## config.mk

```make
export PLATFORM = asap7
export DESIGN_NAME = monopix_readout_ctrl_flat
export DESIGN_NICKNAME = d
export VERILOG_FILES = /design/src/rtl/monopix_readout_ctrl_if.sv /design/src/rtl/monopix_readout_ctrl.sv /design/src/flat_wrapper.sv
export SDC_FILE = /design/constraint.sdc
export NUM_CORES = 1
export LEC_CHECK = 0
export ABC_AREA = 1
export BUFFER_PORTS_ARGS = -buffer_cell BUFx2_ASAP7_75t_R
export CAP_MARGIN = 20
export CORE_ASPECT_RATIO = 1.75
export CORE_MARGIN = 1
export CORE_UTILIZATION = 30
export CORNER = WC
export DETAILED_ROUTE_END_ITERATION = 8
export HOLD_SLACK_MARGIN = 3.0
export PLACE_DENSITY_LB_ADDON = 0.12
export SLEW_MARGIN = 20
export SYNTH_ARGS = -nofsm -noshare
export SYNTH_HDL_FRONTEND = slang
export SYNTH_SLANG_ARGS = --single-unit
export TNS_END_PERCENT = 1
```

## constraint.sdc

```tcl
# times in ps, capacitances in fF
create_clock -name clk_bx -period 670 [get_ports clk_bx]
set_input_delay 33.5 -clock clk_bx [delete_from_list [all_inputs] [get_ports clk_bx]]
set_output_delay 33.5 -clock clk_bx [all_outputs]
set_load 2 [all_outputs]
```

## src/rtl/monopix_readout_ctrl_if.sv

```systemverilog
// rtl/monopix_readout_ctrl_if.sv - decoded hit word stream from the readout controller
interface monopix_readout_ctrl_if #(
    parameter int DATA_W = 27
);
    logic [DATA_W-1:0] out_data;
    logic              out_valid;
    logic              out_ready;

    modport master (
        output out_data,
        output out_valid,
        input  out_ready
    );

    modport slave (
        input  out_data,
        input  out_valid,
        output out_ready
    );
endinterface

```

## src/rtl/monopix_readout_ctrl.sv

```systemverilog
// rtl/monopix_readout_ctrl.sv - token-driven MONOPIX column readout with FWFT output FIFO
module monopix_readout_ctrl #(
    parameter int DATA_W     = 27,
    parameter int FIFO_DEPTH = 8,
    parameter int CNT_W      = 8
) (
    input  logic                   clk_bx,
    input  logic                   rst_n,
    input  logic                   enable,
    input  logic [CNT_W-1:0]       cfg_wait_dly,
    input  logic [CNT_W-1:0]       cfg_read_len,
    input  logic [CNT_W-1:0]       cfg_ser_dly,
    input  logic                   token,
    input  logic                   data_in,
    output logic                   freeze,
    output logic                   read,
    output logic                   busy,
    output logic                   overflow,
    output logic [15:0]            hit_cnt,
    input  logic                   clear_cnt,
    monopix_readout_ctrl_if.master out_if
);
    // SHIFT spans ser_dly + DATA_W cycles, so the counter needs headroom above CNT_W
    localparam int DLY_W = CNT_W + $clog2(DATA_W) + 1;
    localparam int AW    = $clog2(FIFO_DEPTH);

    typedef enum logic [2:0] {
        IDLE,
        TOKEN_WAIT,
        READ,
        SHIFT,
        STORE
    } state_t;

    state_t            state;
    state_t            next_state;
    logic [DLY_W-1:0]  dly_cnt;
    logic [CNT_W-1:0]  wait_q;
    logic [CNT_W-1:0]  read_q;
    logic [CNT_W-1:0]  ser_q;
    logic [DATA_W-1:0] shift_q;

    logic [DLY_W-1:0]  wait_last;
    logic [DLY_W-1:0]  read_last;
    logic [DLY_W-1:0]  skip_end;
    logic [DLY_W-1:0]  shift_last;
    logic              start;

    logic [DATA_W-1:0] mem [FIFO_DEPTH];
    logic [AW-1:0]     wr_ptr;
    logic [AW-1:0]     rd_ptr;
    logic [AW:0]       count;
    logic              valid;
    logic              push;
    logic              pop;
    logic              full;
    logic              accept;
    logic              drop;

    always_comb begin
        start      = enable && token;
        wait_last  = DLY_W'(wait_q);
        read_last  = (read_q == '0) ? '0 : DLY_W'(read_q) - DLY_W'(1);
        skip_end   = DLY_W'(ser_q);
        shift_last = DLY_W'(ser_q) + DLY_W'(DATA_W - 1);
    end

    always_comb begin
        next_state = state;
        case (state)
            IDLE:       if (start) next_state = TOKEN_WAIT;
            TOKEN_WAIT: if (dly_cnt == wait_last) next_state = READ;
            READ:       if (dly_cnt == read_last) next_state = SHIFT;
            SHIFT:      if (dly_cnt == shift_last) next_state = STORE;
            STORE:      next_state = start ? TOKEN_WAIT : IDLE;
            default:    next_state = IDLE;
        endcase
    end

    // Chip strobes are loaded from next_state so they change in step with state
    always_ff @(posedge clk_bx or negedge rst_n) begin
        if (!rst_n) begin
            state   <= IDLE;
            dly_cnt <= '0;
            wait_q  <= '0;
            read_q  <= '0;
            ser_q   <= '0;
            shift_q <= '0;
            freeze  <= 1'b0;
            read    <= 1'b0;
            busy    <= 1'b0;
        end else begin
            state   <= next_state;
            dly_cnt <= (next_state != state) ? '0 : dly_cnt + DLY_W'(1);
            if (next_state == TOKEN_WAIT && state != TOKEN_WAIT) begin
                wait_q <= cfg_wait_dly;
                read_q <= cfg_read_len;
                ser_q  <= cfg_ser_dly;
            end
            if (state == SHIFT && dly_cnt >= skip_end) begin
                shift_q <= {shift_q[DATA_W-2:0], data_in};
            end
            freeze <= (next_state == TOKEN_WAIT) || (next_state == READ) ||
                      (next_state == SHIFT);
            read   <= (next_state == READ);
            busy   <= (next_state != IDLE);
        end
    end

    always_comb begin
        valid  = (count != '0);
        push   = (state == STORE);
        full   = (count == (AW+1)'(FIFO_DEPTH));
        pop    = valid && out_if.out_ready;
        accept = push && (!full || pop);
        drop   = push && full && !pop;
    end

    assign out_if.out_valid = valid;
    assign out_if.out_data  = valid ? mem[rd_ptr] : '0;

    always_ff @(posedge clk_bx) begin
        if (accept) begin
            mem[wr_ptr] <= shift_q;
        end
    end

    always_ff @(posedge clk_bx or negedge rst_n) begin
        if (!rst_n) begin
            wr_ptr   <= '0;
            rd_ptr   <= '0;
            count    <= '0;
            overflow <= 1'b0;
            hit_cnt  <= '0;
        end else begin
            if (accept) wr_ptr <= wr_ptr + AW'(1);
            if (pop) rd_ptr <= rd_ptr + AW'(1);
            if (accept && !pop) begin
                count <= count + (AW+1)'(1);
            end else if (pop && !accept) begin
                count <= count - (AW+1)'(1);
            end
            // A clear coinciding with a push or drop wins
            if (clear_cnt) begin
                overflow <= 1'b0;
                hit_cnt  <= '0;
            end else begin
                if (drop) overflow <= 1'b1;
                if (accept && hit_cnt != 16'hFFFF) hit_cnt <= hit_cnt + 16'd1;
            end
        end
    end
endmodule

```

## src/flat_wrapper.sv

```systemverilog
// flat-port wrapper written by rule: the top's interface ports become plain ports
module monopix_readout_ctrl_flat 
#(
    parameter int DATA_W     = 27,
    parameter int FIFO_DEPTH = 8,
    parameter int CNT_W      = 8
)
  (clk_bx, rst_n, enable, cfg_wait_dly, cfg_read_len, cfg_ser_dly, token, data_in, freeze, read, busy, overflow, hit_cnt, clear_cnt, out_if_out_data, out_if_out_valid, out_if_out_ready);
  monopix_readout_ctrl_if #(.DATA_W(DATA_W)) out_if_i ();
  input  logic clk_bx;
  input  logic rst_n;
  input  logic enable;
  input  logic [CNT_W-1:0] cfg_wait_dly;
  input  logic [CNT_W-1:0] cfg_read_len;
  input  logic [CNT_W-1:0] cfg_ser_dly;
  input  logic token;
  input  logic data_in;
  output logic freeze;
  output logic read;
  output logic busy;
  output logic overflow;
  output logic [15:0] hit_cnt;
  input  logic clear_cnt;
  output wire logic [$bits(out_if_i.out_data)-1:0] out_if_out_data;
  output wire logic [$bits(out_if_i.out_valid)-1:0] out_if_out_valid;
  input wire logic [$bits(out_if_i.out_ready)-1:0] out_if_out_ready;
  assign out_if_out_data = out_if_i.out_data;
  assign out_if_out_valid = out_if_i.out_valid;
  assign out_if_i.out_ready = out_if_out_ready;
  monopix_readout_ctrl #(.DATA_W(DATA_W), .FIFO_DEPTH(FIFO_DEPTH), .CNT_W(CNT_W)) u_core (.clk_bx(clk_bx), .rst_n(rst_n), .enable(enable), .cfg_wait_dly(cfg_wait_dly), .cfg_read_len(cfg_read_len), .cfg_ser_dly(cfg_ser_dly), .token(token), .data_in(data_in), .freeze(freeze), .read(read), .busy(busy), .overflow(overflow), .hit_cnt(hit_cnt), .clear_cnt(clear_cnt), .out_if(out_if_i));
endmodule
```

==> impl_metrics.json, run 1 <==
{
  "hpwl_um": 3270,
  "track_usage": 0.0708,
  "ios": 79,
  "dp_slack_ps": 59.2,
  "setup_tns_ps": 0,
  "swShare": 0.366,
  "htree_levels": 1,
  "slew_violations": 0,
  "r2r_start": "u_core.state[1]",
  "synth-main-ff-cell": "DFFHQNx1",
  "initial_utilization": 0.302,
  "register_area_um2": 100,
  "tightest_slew_ps": 220,
  "powerDensity_mw_per_mm2": 5990,
  "drive_gt1_frac": 0.310,
  "sequentialPowerShare": 0.332,
  "viasPerCell": 6.72,
  "nets": 1926,
  "clk_latency_ps": 132,
  "numCtsBuffers": 19,
  "fillers": 3530,
  "cpLargestDelayFamily": "buffers and inverters",
  "regToRegSetupSlack_ps": 51,
  "vias": 14613,
  "worstHoldStart": "out_if_out_ready",
  "synth_top_area_share": 0.278,
  "slew_headroom": 0.312,
  "hold_path.class": "in2reg",
  "diodes": 0,
  "yosysSeqAreaShare": 0.442,
  "synth_cell_types": 43,
  "cts_sinks": 314,
  "post-cts-setup-buffers": 0,
  "syn_inst": 1671,
  "first_pass_iters": 3,
  "p_comb_frac": 0.439,
  "syn_area_per_cell_um2": 0.136,
  "worst_ep_arrival_time_ps": 595,
  "crit_required_ps": 637,
  "cts.root.buffer_cell": "BUFx8",
  "grt_max_degree": 67,
  "status": "complete, no violations",
  "setup.worst_path.class": "reg2out",
  "fin_crit_sh": 0.938,
  "holdPathStages": 5,
  "hold_viol_final": 0,
  "wl_per_cell_um": 2.37,
  "finClkSkew_ps": 15.2,
  "grt_pass1_vias": 13756,
  "die_h_um": 38.3,
  "finalSetupViolations": 0,
  "r2r_cells": 14,
  "endpoint_kind": "output port",
  "min_period_ps": 629,
  "whs_endpoint": "u_core.rd_ptr[1]",
  "multi_input_area_um2": 111,
  "drv_cap": 0,
  "synth_top_area_cell": "DFFHQNx1",
  "synth_area_um2": 227,
  "synth.area.top_cells": "DFFHQNx1, DFFASRHQNx1, OA21x2",
  "row_count": 134,
  "fp.dieW_um": 22.8,
  "die-area_um2": 873,
  "peakVddDrop_mv": 2.54,
  "core_um2": 750,
  "cp-start-kind": "flop",
  "drt_wl_total_um": 5160,
  "synth.most_common_cell": "NAND2x1",
  "p_int_mw": 0.968,
  "drc": 0,
  "drtAntennaViolNets": 0,
  "clkPwrFrac": 0.230,
  "clkSlewWorstSetupHoldPaths_ps": 25,
  "yosys_register_bits": 314,
  "crit_buf_inv": 2,
  "p_leak_nw": 3070,
  "drt_iter0_drc": 184,
  "gp_congestion": 0.535,
  "worst_r2r_endpoint": "u_core.count[3]",
  "cp_slowest_cell": "DFFASRHQNx1",
  "crit_chain": "BUFx4 > NOR2x1 > AO21x1 > AO221x1 > AND3x1 > BUFx2",
  "grt_pass1_wl_um": 7780,
  "holdWs_ps": 6.62,
  "clk_path_buf_depth": 3,
  "grt-ovfl-total": 0,
  "cts_tree": "done",
  "port_buffers": 78,
  "switching_power_mw": 0.561,
  "async_reset_ff_frac": 0.312,
  "cp_max_fo": 46,
  "rsz0062_at_grt": "no",
  "synthTopCellsByCount": "NAND2x1, OA21x2, DFFHQNx1",
  "fmax_ghz": 1.59,
  "syn2layout_area_growth_pct": 12.9,
  "dp_cells": 2036,
  "worst_slack_ps": 41.4,
  "stdcell_count": 2174,
  "max_stage_delay_ps": 124,
  "synth_warnings": 1
}
sequential cells by signal, indices dropped and copies added (netlist names):
| register | cells |
|---|---|
| u_core.mem | 216 |
| u_core.state | 3 |
| u_core.overflow | 1 |
| u_core.shift_q | 27 |
| u_core.busy | 1 |
| u_core.read_q | 8 |
| u_core.dly_cnt | 14 |
| u_core.hit_cnt | 16 |
| u_core.count | 4 |
| u_core.read | 1 |
| u_core.wait_q | 8 |
| u_core.rd_ptr | 3 |
| u_core.ser_q | 8 |
| u_core.wr_ptr | 3 |
| u_core.freeze | 1 |
placed cells by master, fill, tap and decap left out, types with 8 or more instances in the layout:
cell type    instances
AND2x2              19
AND3x1              30
AO21x1             181
AO221x1             20
AOI21x1             24
AOI221x1            11
BUFx16f             16
BUFx2              197
BUFx3                9
BUFx5                9
DFFASRHQNx1         98
DFFHQNx1           216
INVx1              141
INVx2                9
NAND2x1            227
NAND2x2             10
NAND3x1              8
NOR2x1             150
NOR2x2              15
OA211x2             13
OA21x2             225
OAI21x1             60
OR3x1               34
TIEHIx1             98
XNOR2x2              8
XOR2x2              27
per-layer routing:
| layer | GRT usage | wire [um] |
|---|---|---|
| M2 | 0.154 | 2040 |
| M3 | 0.163 | 2820 |
| M4 | 0.0104 | 214 |
| M5 | 0.0113 | 76 |
| M6 | 0 | 0 |
| M7 | 0 | 0 |
metrics by stage:
stage / util / total power, mW / area [um2]
final: 0.341 / 1.53 / 256
after global routing: 0.341 / 1.60 / 256
after CTS: 0.340 / 1.55 / 255
after detailed placement: 0.319 / 1.17 / 239
after global placement: 0.318 / 1.17 / 239
after floorplan: - / 1.04 / 231
cell families (layout without fill, tap and decap cells):
family / count (synthesis) / count (layout) / synth area share
other: 1 / 98 / 0.000193
and+or+nand+nor: 511 / 511 / 0.212
AOI/OAI and AO/OA: 537 / 537 / 0.246
DFF: 314 / 314 / 0.442
buffers and inverters: 266 / 404 / 0.0695
xor gates and xnor gates: 39 / 39 / 0.0279
adders and majority gates: 3 / 3 / 0.00238
cell type report:
type                    instances  area share
multi-input cells            1090       0.433
flip-flops and latches        314       0.392
repair buffers                219      0.0682
well taps                     268      0.0306
clock buffers                  29      0.0291
inverters                     151      0.0265
tie cells                      98      0.0168
clock inverters                 5     0.00485
power groups by stage:
stage	combinational (mW)	sequential (mW)	clock (mW)
floorplan	0.538	0.501	0
global placement	0.651	0.521	0
detailed placement	0.653	0.522	0
CTS	0.680	0.509	0.361
global route	0.715	0.512	0.373
finish	0.672	0.508	0.352
worst max path at each step:
| stage | endpoint | from | slack (ps) | cells after the start |
|---|---|---|---|---|
| 4_1_cts | out_if_out_data[2] | u_core.rd_ptr[0] | 22 | 6 |
| 5_1_grt | out_if_out_data[12] | u_core.rd_ptr[0] | 11 | 6 |
| 3_5_place_dp | u_core.count[3] | u_core.state[1] | 59 | 14 |
| 2_1_floorplan | u_core.count[3] | u_core.state[1] | 99 | 14 |
| 3_3_place_gp | u_core.count[3] | u_core.state[1] | 63 | 14 |
| 6_report | out_if_out_data[2] | u_core.rd_ptr[0] | 41 | 6 |
worst register-to-register path, stage delays in order, from the launching register on:
cell and delay, ps:
DFFASRHQNx1 109, NAND2x1 46, NOR2x1 30, INVx1 34, NOR2x1 49, INVx1 38, NOR2x1 29, INVx1 43
FAx1 36, INVx1 28, FAx1 34, INVx1 21, AO21x1 25, OA21x2 32, XOR2x2 33
what timing repair did:
action,4_1_cts,5_1_grt
endpoints found under the hold margin,72,0
hold buffers,102,0
setup endpoints to repair,0,1
No activity file was read; power rests on OpenSTA's default activity.
==> run 2: changes to the inputs <==
==> constraint.sdc (replaced) <==
# times in ps, capacitances in fF
create_clock -name clk_bx -period 761 [get_ports clk_bx]
set_input_delay 38.05 -clock clk_bx [delete_from_list [all_inputs] [get_ports clk_bx]]
set_output_delay 38.05 -clock clk_bx [all_outputs]
set_load 2 [all_outputs]
==> run 2 against run 1 <==
  * Clock skew decreased by 3.2 ps
  * Critical path depth unchanged
  * Final area decreased by 1.1%
  * Combinational power decreased by 13%
  * Largest power group unchanged
==> impl_metrics.json, run 2 (synthesis gave the netlist of run 1 again) <==
{
  "startpoint": "u_core.rd_ptr[0]",
  "endpoint": "out_if_out_data[0]",
  "peakVddDrop_mv": 1.69,
  "clk_path_buf_depth": 3,
  "fp.dieW_um": 22.8,
  "crit_required_ps": 723,
  "grt_pass1_vias": 13711,
  "largestRegisters": "u_core.mem: 216 flops, u_core.shift_q: 27 flops, u_core.hit_cnt: 16 flops",
  "fillers": 3500,
  "layout_common_cells": "NAND2x1, OA21x2, DFFHQNx1",
  "port_buffers": 78,
  "row_count": 134,
  "r2r_start": "u_core.state[1]",
  "cts.root.buffer_cell": "BUFx8",
  "drtAntennaViolNets": 0,
  "vias": 14563,
  "slew_violations": 0,
  "slew_headroom": 0.347,
  "worst_r2r_endpoint": "u_core.count[3]",
  "p_comb_frac": 0.436,
  "finalSetupViolations": 0,
  "sequentialPowerShare": 0.338,
  "ios": 79,
  "nets": 1899,
  "worst_ep_arrival_time_ps": 642,
  "wl_per_cell_um": 2.37,
  "min_period_ps": 680,
  "rsz0062_at_grt": "no",
  "grt_max_degree": 61,
  "fmax_ghz": 1.47,
  "track_usage": 0.0701,
  "final_util": 0.337,
  "multi_input_area_um2": 111,
  "cp_max_fo": 13,
  "register_area_um2": 100,
  "clkPwrFrac": 0.225,
  "diodes": 0,
  "first_pass_iters": 4,
  "post-cts-setup-buffers": 0,
  "syn2layout_area_growth_pct": 11.7,
  "status": "complete, no violations",
  "gp_congestion": 0.524,
  "clk_latency_ps": 129,
  "core_um2": 750,
  "drive_gt1_frac": 0.299,
  "cp-start-kind": "flop",
  "final_common_cell": "NAND2x1",
  "hpwl_um": 3180,
  "clkSlewWorstSetupHoldPaths_ps": 26,
  "largest_register": "u_core.mem",
  "die_h_um": 38.3,
  "drc": 0,
  "dp_slack_ps": 146,
  "finClkSkew_ps": 12.0,
  "powerDensity_mw_per_mm2": 5270,
  "swShare": 0.366,
  "htree_levels": 1,
  "grt_pass1_wl_um": 7740,
  "setup_tns_ps": 0,
  "switching_power_mw": 0.487,
  "worst_slack_ps": 81.4,
  "viasPerCell": 6.79,
  "tightest_slew_ps": 209,
  "holdWs_ps": 15.9,
  "p_int_mw": 0.842,
  "hold_viol_final": 0,
  "endpoint_kind": "output port",
  "cts_tree": "done",
  "largest_reg_flops": 216,
  "grt-ovfl-total": 0,
  "regToRegSetupSlack_ps": 149,
  "initial_utilization": 0.302,
  "p_leak_nw": 3030,
  "setup.worst_path.class": "reg2out",
  "cts_sinks": 314,
  "die-area_um2": 873,
  "drv_cap": 0,
  "fin_crit_sh": 0.893,
  "p_total_mw": 1.33,
  "numCtsBuffers": 19,
  "drt_iter0_drc": 209,
  "hold_path.class": "in2reg",
  "r2r_cells": 14,
  "drt_wl_total_um": 5080
}
run 2: cell count changes in the layout (fill, tap and decap cells not counted), sizes merged:
cell | before | now
INV | 153 | 155
CKINVDC | 3 | 2
BUF | 248 | 219
run 2: worst max-delay path, stage by stage (launching register included):
cell         delay (ps)
DFFASRHQNx1         157
NOR2x1               53
INVx1                85
BUFx2                82
OA211x2              53
AOI221x1             31
BUFx2                48
run 2: per-stage QoR:
stage / cells / cell area, um2
after floorplan: 1768 / 231
after global placement: 2028 / 238
after detailed placement: 2031 / 239
after CTS: 2144 / 253
after global routing: 2146 / 253
final: 2146 / 253
run 2: final cells by class:
type,instances,area share
sequential,314,0.396
tie,98,0.0169
clock inverter,6,0.00375
clock buffer,27,0.0282
tap,268,0.0309
timing repair buffer,192,0.0603
multi-input combinational,1090,0.437
inverter,151,0.0267
run 2: timing repair:
item / in CTS / in global routing
hold buffers: 80 / 0
hold endpoints to repair: 98 / 0
endpoints found under the setup margin: 0 / 0
run 2: worst min path at each step:
stage                                start                to  slack (ps)  depth (start not counted)
after detailed placement   cfg_read_len[1]  u_core.read_q[1]          75                          2
after global placement     cfg_read_len[5]  u_core.read_q[5]          74                          2
final                     out_if_out_ready  u_core.rd_ptr[1]          16                          5
after global routing       cfg_wait_dly[3]  u_core.wait_q[3]           6                          5
after floorplan                      rst_n       u_core.busy          10                          0
after CTS                   cfg_ser_dly[0]   u_core.ser_q[0]           8                          5
run 2: metal layers:
layer  track usage  vias to the layer above  wire, um
M1               -                     5745         -
M2           0.158                     8361      2040
M3           0.157                      397      2720
M4          0.0105                       60       237
M5          0.0120                        0        86
M6               0                        0         0
M7               0                        -         0
run 2: power by group through the flow:
stage | combinational (mW) | sequential, mW | clock, mW
4_1_cts | 0.592 | 0.453 | 0.307
3_5_place_dp | 0.570 | 0.463 | 0
5_1_grt | 0.621 | 0.455 | 0.319
2_1_floorplan | 0.474 | 0.441 | 0
6_report | 0.582 | 0.451 | 0.300
3_3_place_gp | 0.568 | 0.463 | 0
==> run 3: changes to the inputs <==
--- a/config.mk
+++ b/config.mk
@@ -8,7 +8,6 @@
 export ABC_AREA = 1
 export BUFFER_PORTS_ARGS = -buffer_cell BUFx2_ASAP7_75t_R
 export CAP_MARGIN = 20
-export CORE_ASPECT_RATIO = 1.75
 export CORE_MARGIN = 1
 export CORE_UTILIZATION = 30
 export CORNER = WC
==> constraint.sdc (replaced) <==
# times in ps, capacitances in fF
create_clock -name clk_bx -period 761 [get_ports clk_bx]
set_input_delay 38.05 -clock clk_bx [delete_from_list [all_inputs] [get_ports clk_bx]]
set_output_delay 38.05 -clock clk_bx [all_outputs]
set_load 5 [all_outputs]
==> run 3 against run 2 <==
  * First-iteration DRC count grew 18%
  * Clock power is essentially flat
  * Critical path depth grew 1
  * Global-route usage grew 0.092 points
  * Sequential share of layout area grew 0.12 points
  * Largest power group unchanged
  * Highest routed layer unchanged
==> impl_metrics.json, run 3 (synthesis gave the netlist of run 1 again) <==
{
  "status": "complete, no violations",
  "track_usage": 0.0710,
  "largest_register": "u_core.mem",
  "gp_congestion": 0.530,
  "largestRegisters": "u_core.mem: 216 flops, u_core.shift_q: 27 flops, u_core.hit_cnt: 16 flops",
  "drtAntennaViolNets": 0,
  "crit_top_cell": "BUFx12f",
  "fp.dieW_um": 29.5,
  "row_count": 101,
  "grt_max_degree": 55,
  "clkPwrFrac": 0.219,
  "fillers": 3595,
  "setup_tns_ps": 0,
  "cpLargestDelayFamily": "buffers and inverters",
  "layout_common_cells": "NAND2x1, OA21x2, DFFHQNx1",
  "core_um2": 748,
  "sequentialPowerShare": 0.327,
  "hold_buffers": 80,
  "cts.root.buffer_cell": "BUFx8",
  "setup.worst_path.class": "reg2out",
  "p_comb_frac": 0.453,
  "first_pass_iters": 4,
  "initial_utilization": 0.303,
  "rsz0062_at_grt": "no",
  "startpoint": "u_core.rd_ptr[0]",
  "min_period_ps": 712,
  "max_stage_delay_ps": 170,
  "powerDensity_mw_per_mm2": 5480,
  "fin_crit_sh": 0.935,
  "vias": 14747,
  "drt_iter0_drc": 247,
  "fmax_ghz": 1.40,
  "hold_path.class": "in2reg",
  "diodes": 0,
  "tightest_slew_ps": 238,
  "nets": 1900,
  "hold_viol_final": 0,
  "finClkSkew_ps": 12.5,
  "viasPerCell": 6.91,
  "clk_latency_ps": 130,
  "grt_pass1_vias": 13719,
  "r2r_start": "u_core.state[1]",
  "cp-start-kind": "flop",
  "syn2layout_area_growth_pct": 11.3,
  "port_buffers": 78,
  "p_leak_nw": 3030,
  "swShare": 0.384,
  "ios": 79,
  "crit_chain": "INVx3 > BUFx12f > BUFx12f > OR3x1 > OA211x2 > AOI221x1 > BUFx2",
  "cp_slowest_cell": "DFFASRHQNx1",
  "peakVddDrop_mv": 2.52,
  "finalSetupViolations": 0,
  "drv_cap": 0,
  "worstHoldStart": "out_if_out_ready",
  "drc": 0,
  "drive_gt1_frac": 0.300,
  "p_int_mw": 0.848,
  "cts_sinks": 314,
  "worst_ep_arrival_time_ps": 674,
  "final_common_cell": "NAND2x1",
  "endpoint_kind": "output port",
  "clk_path_buf_depth": 3,
  "drt_wl_total_um": 5120,
  "post-cts-setup-buffers": 0,
  "wl_per_cell_um": 2.40,
  "slew_headroom": 0.256,
  "htree_levels": 1,
  "clkSlewWorstSetupHoldPaths_ps": 21,
  "die_h_um": 29.5,
  "switching_power_mw": 0.531,
  "p_total_mw": 1.38,
  "cts_tree": "done",
  "slew_violations": 0,
  "grt-ovfl-total": 0,
  "cp_max_fo": 18,
  "die-area_um2": 869,
  "crit_required_ps": 723,
  "crit_buf_inv": 4,
  "largest_reg_flops": 216,
  "hpwl_um": 3100,
  "grt_pass1_wl_um": 7810,
  "numCtsBuffers": 20
}
-- run 3: cell types whose count changed in the layout (fill, tap and decap cells not counted), sizes merged --
cell	before	now
BUF	219	223
INV	155	156
CKINVDC	2	0
-- run 3: final cells by class --
class / count / area [um2] / share of cell area
clock buffer: 31 / 7.54 / 0.0299
inverter: 151 / 6.77 / 0.0268
timing repair buffer: 192 / 15.1 / 0.0598
clock inverter: 5 / 0.379 / 0.00150
multi-input combinational: 1090 / 111 / 0.439
tie: 98 / 4.29 / 0.0170
tap: 253 / 7.38 / 0.0293
sequential: 314 / 100 / 0.397
-- run 3: routing by layer --
layer  vias up  wire length, um  GRT usage
M7           -                0          0
M6           0                0          0
M5           0               77    0.00846
M4          58              245     0.0128
M3         412             2490      0.147
M2        8527             2310      0.176
M1        5750                -          -
-- run 3: power by group through the flow --
stage	clock network, mW	registers (mW)	logic, mW
after floorplan	0	0.441	0.516
final	0.303	0.452	0.626
after global placement	0	0.464	0.608
after detailed placement	0	0.464	0.608
after global routing	0.322	0.456	0.663
after CTS	0.310	0.453	0.630
-- run 3: stage by stage --
stage | setup WS [ps] | hold WS, ps | util | cells | cell area [um2]
2_1_floorplan | 190 | 9.80 | - | 1768 | 231
3_3_place_gp | 147 | 74.4 | 0.318 | 2016 | 238
3_5_place_dp | 142 | 74.7 | 0.318 | 2016 | 238
4_1_cts | 30.2 | 7.70 | 0.336 | 2132 | 252
5_1_grt | 18.6 | 8.29 | 0.337 | 2134 | 252
6_report | 49.2 | 13.2 | 0.337 | 2134 | 252
-- run 3: final timing paths --
path | to | slack (ps) | depth (start not counted)
max in group asynchronous | u_core.read_q[0] | 647 | 5
max reg2reg | u_core.count[3] | 140 | 14
min in group asynchronous | u_core.hit_cnt[3] | 21 | 5
min reg2reg | u_core.hit_cnt[2] | 86 | 1
max | out_if_out_data[3] | 49 | 7
min | u_core.rd_ptr[1] | 13 | 5
-- run 3: tightest hold or removal path, stage by stage --
cell and delay [ps]:
BUFx2 24, INVx1 18, NOR2x1 39, NAND2x1 27, AOI21x1 15
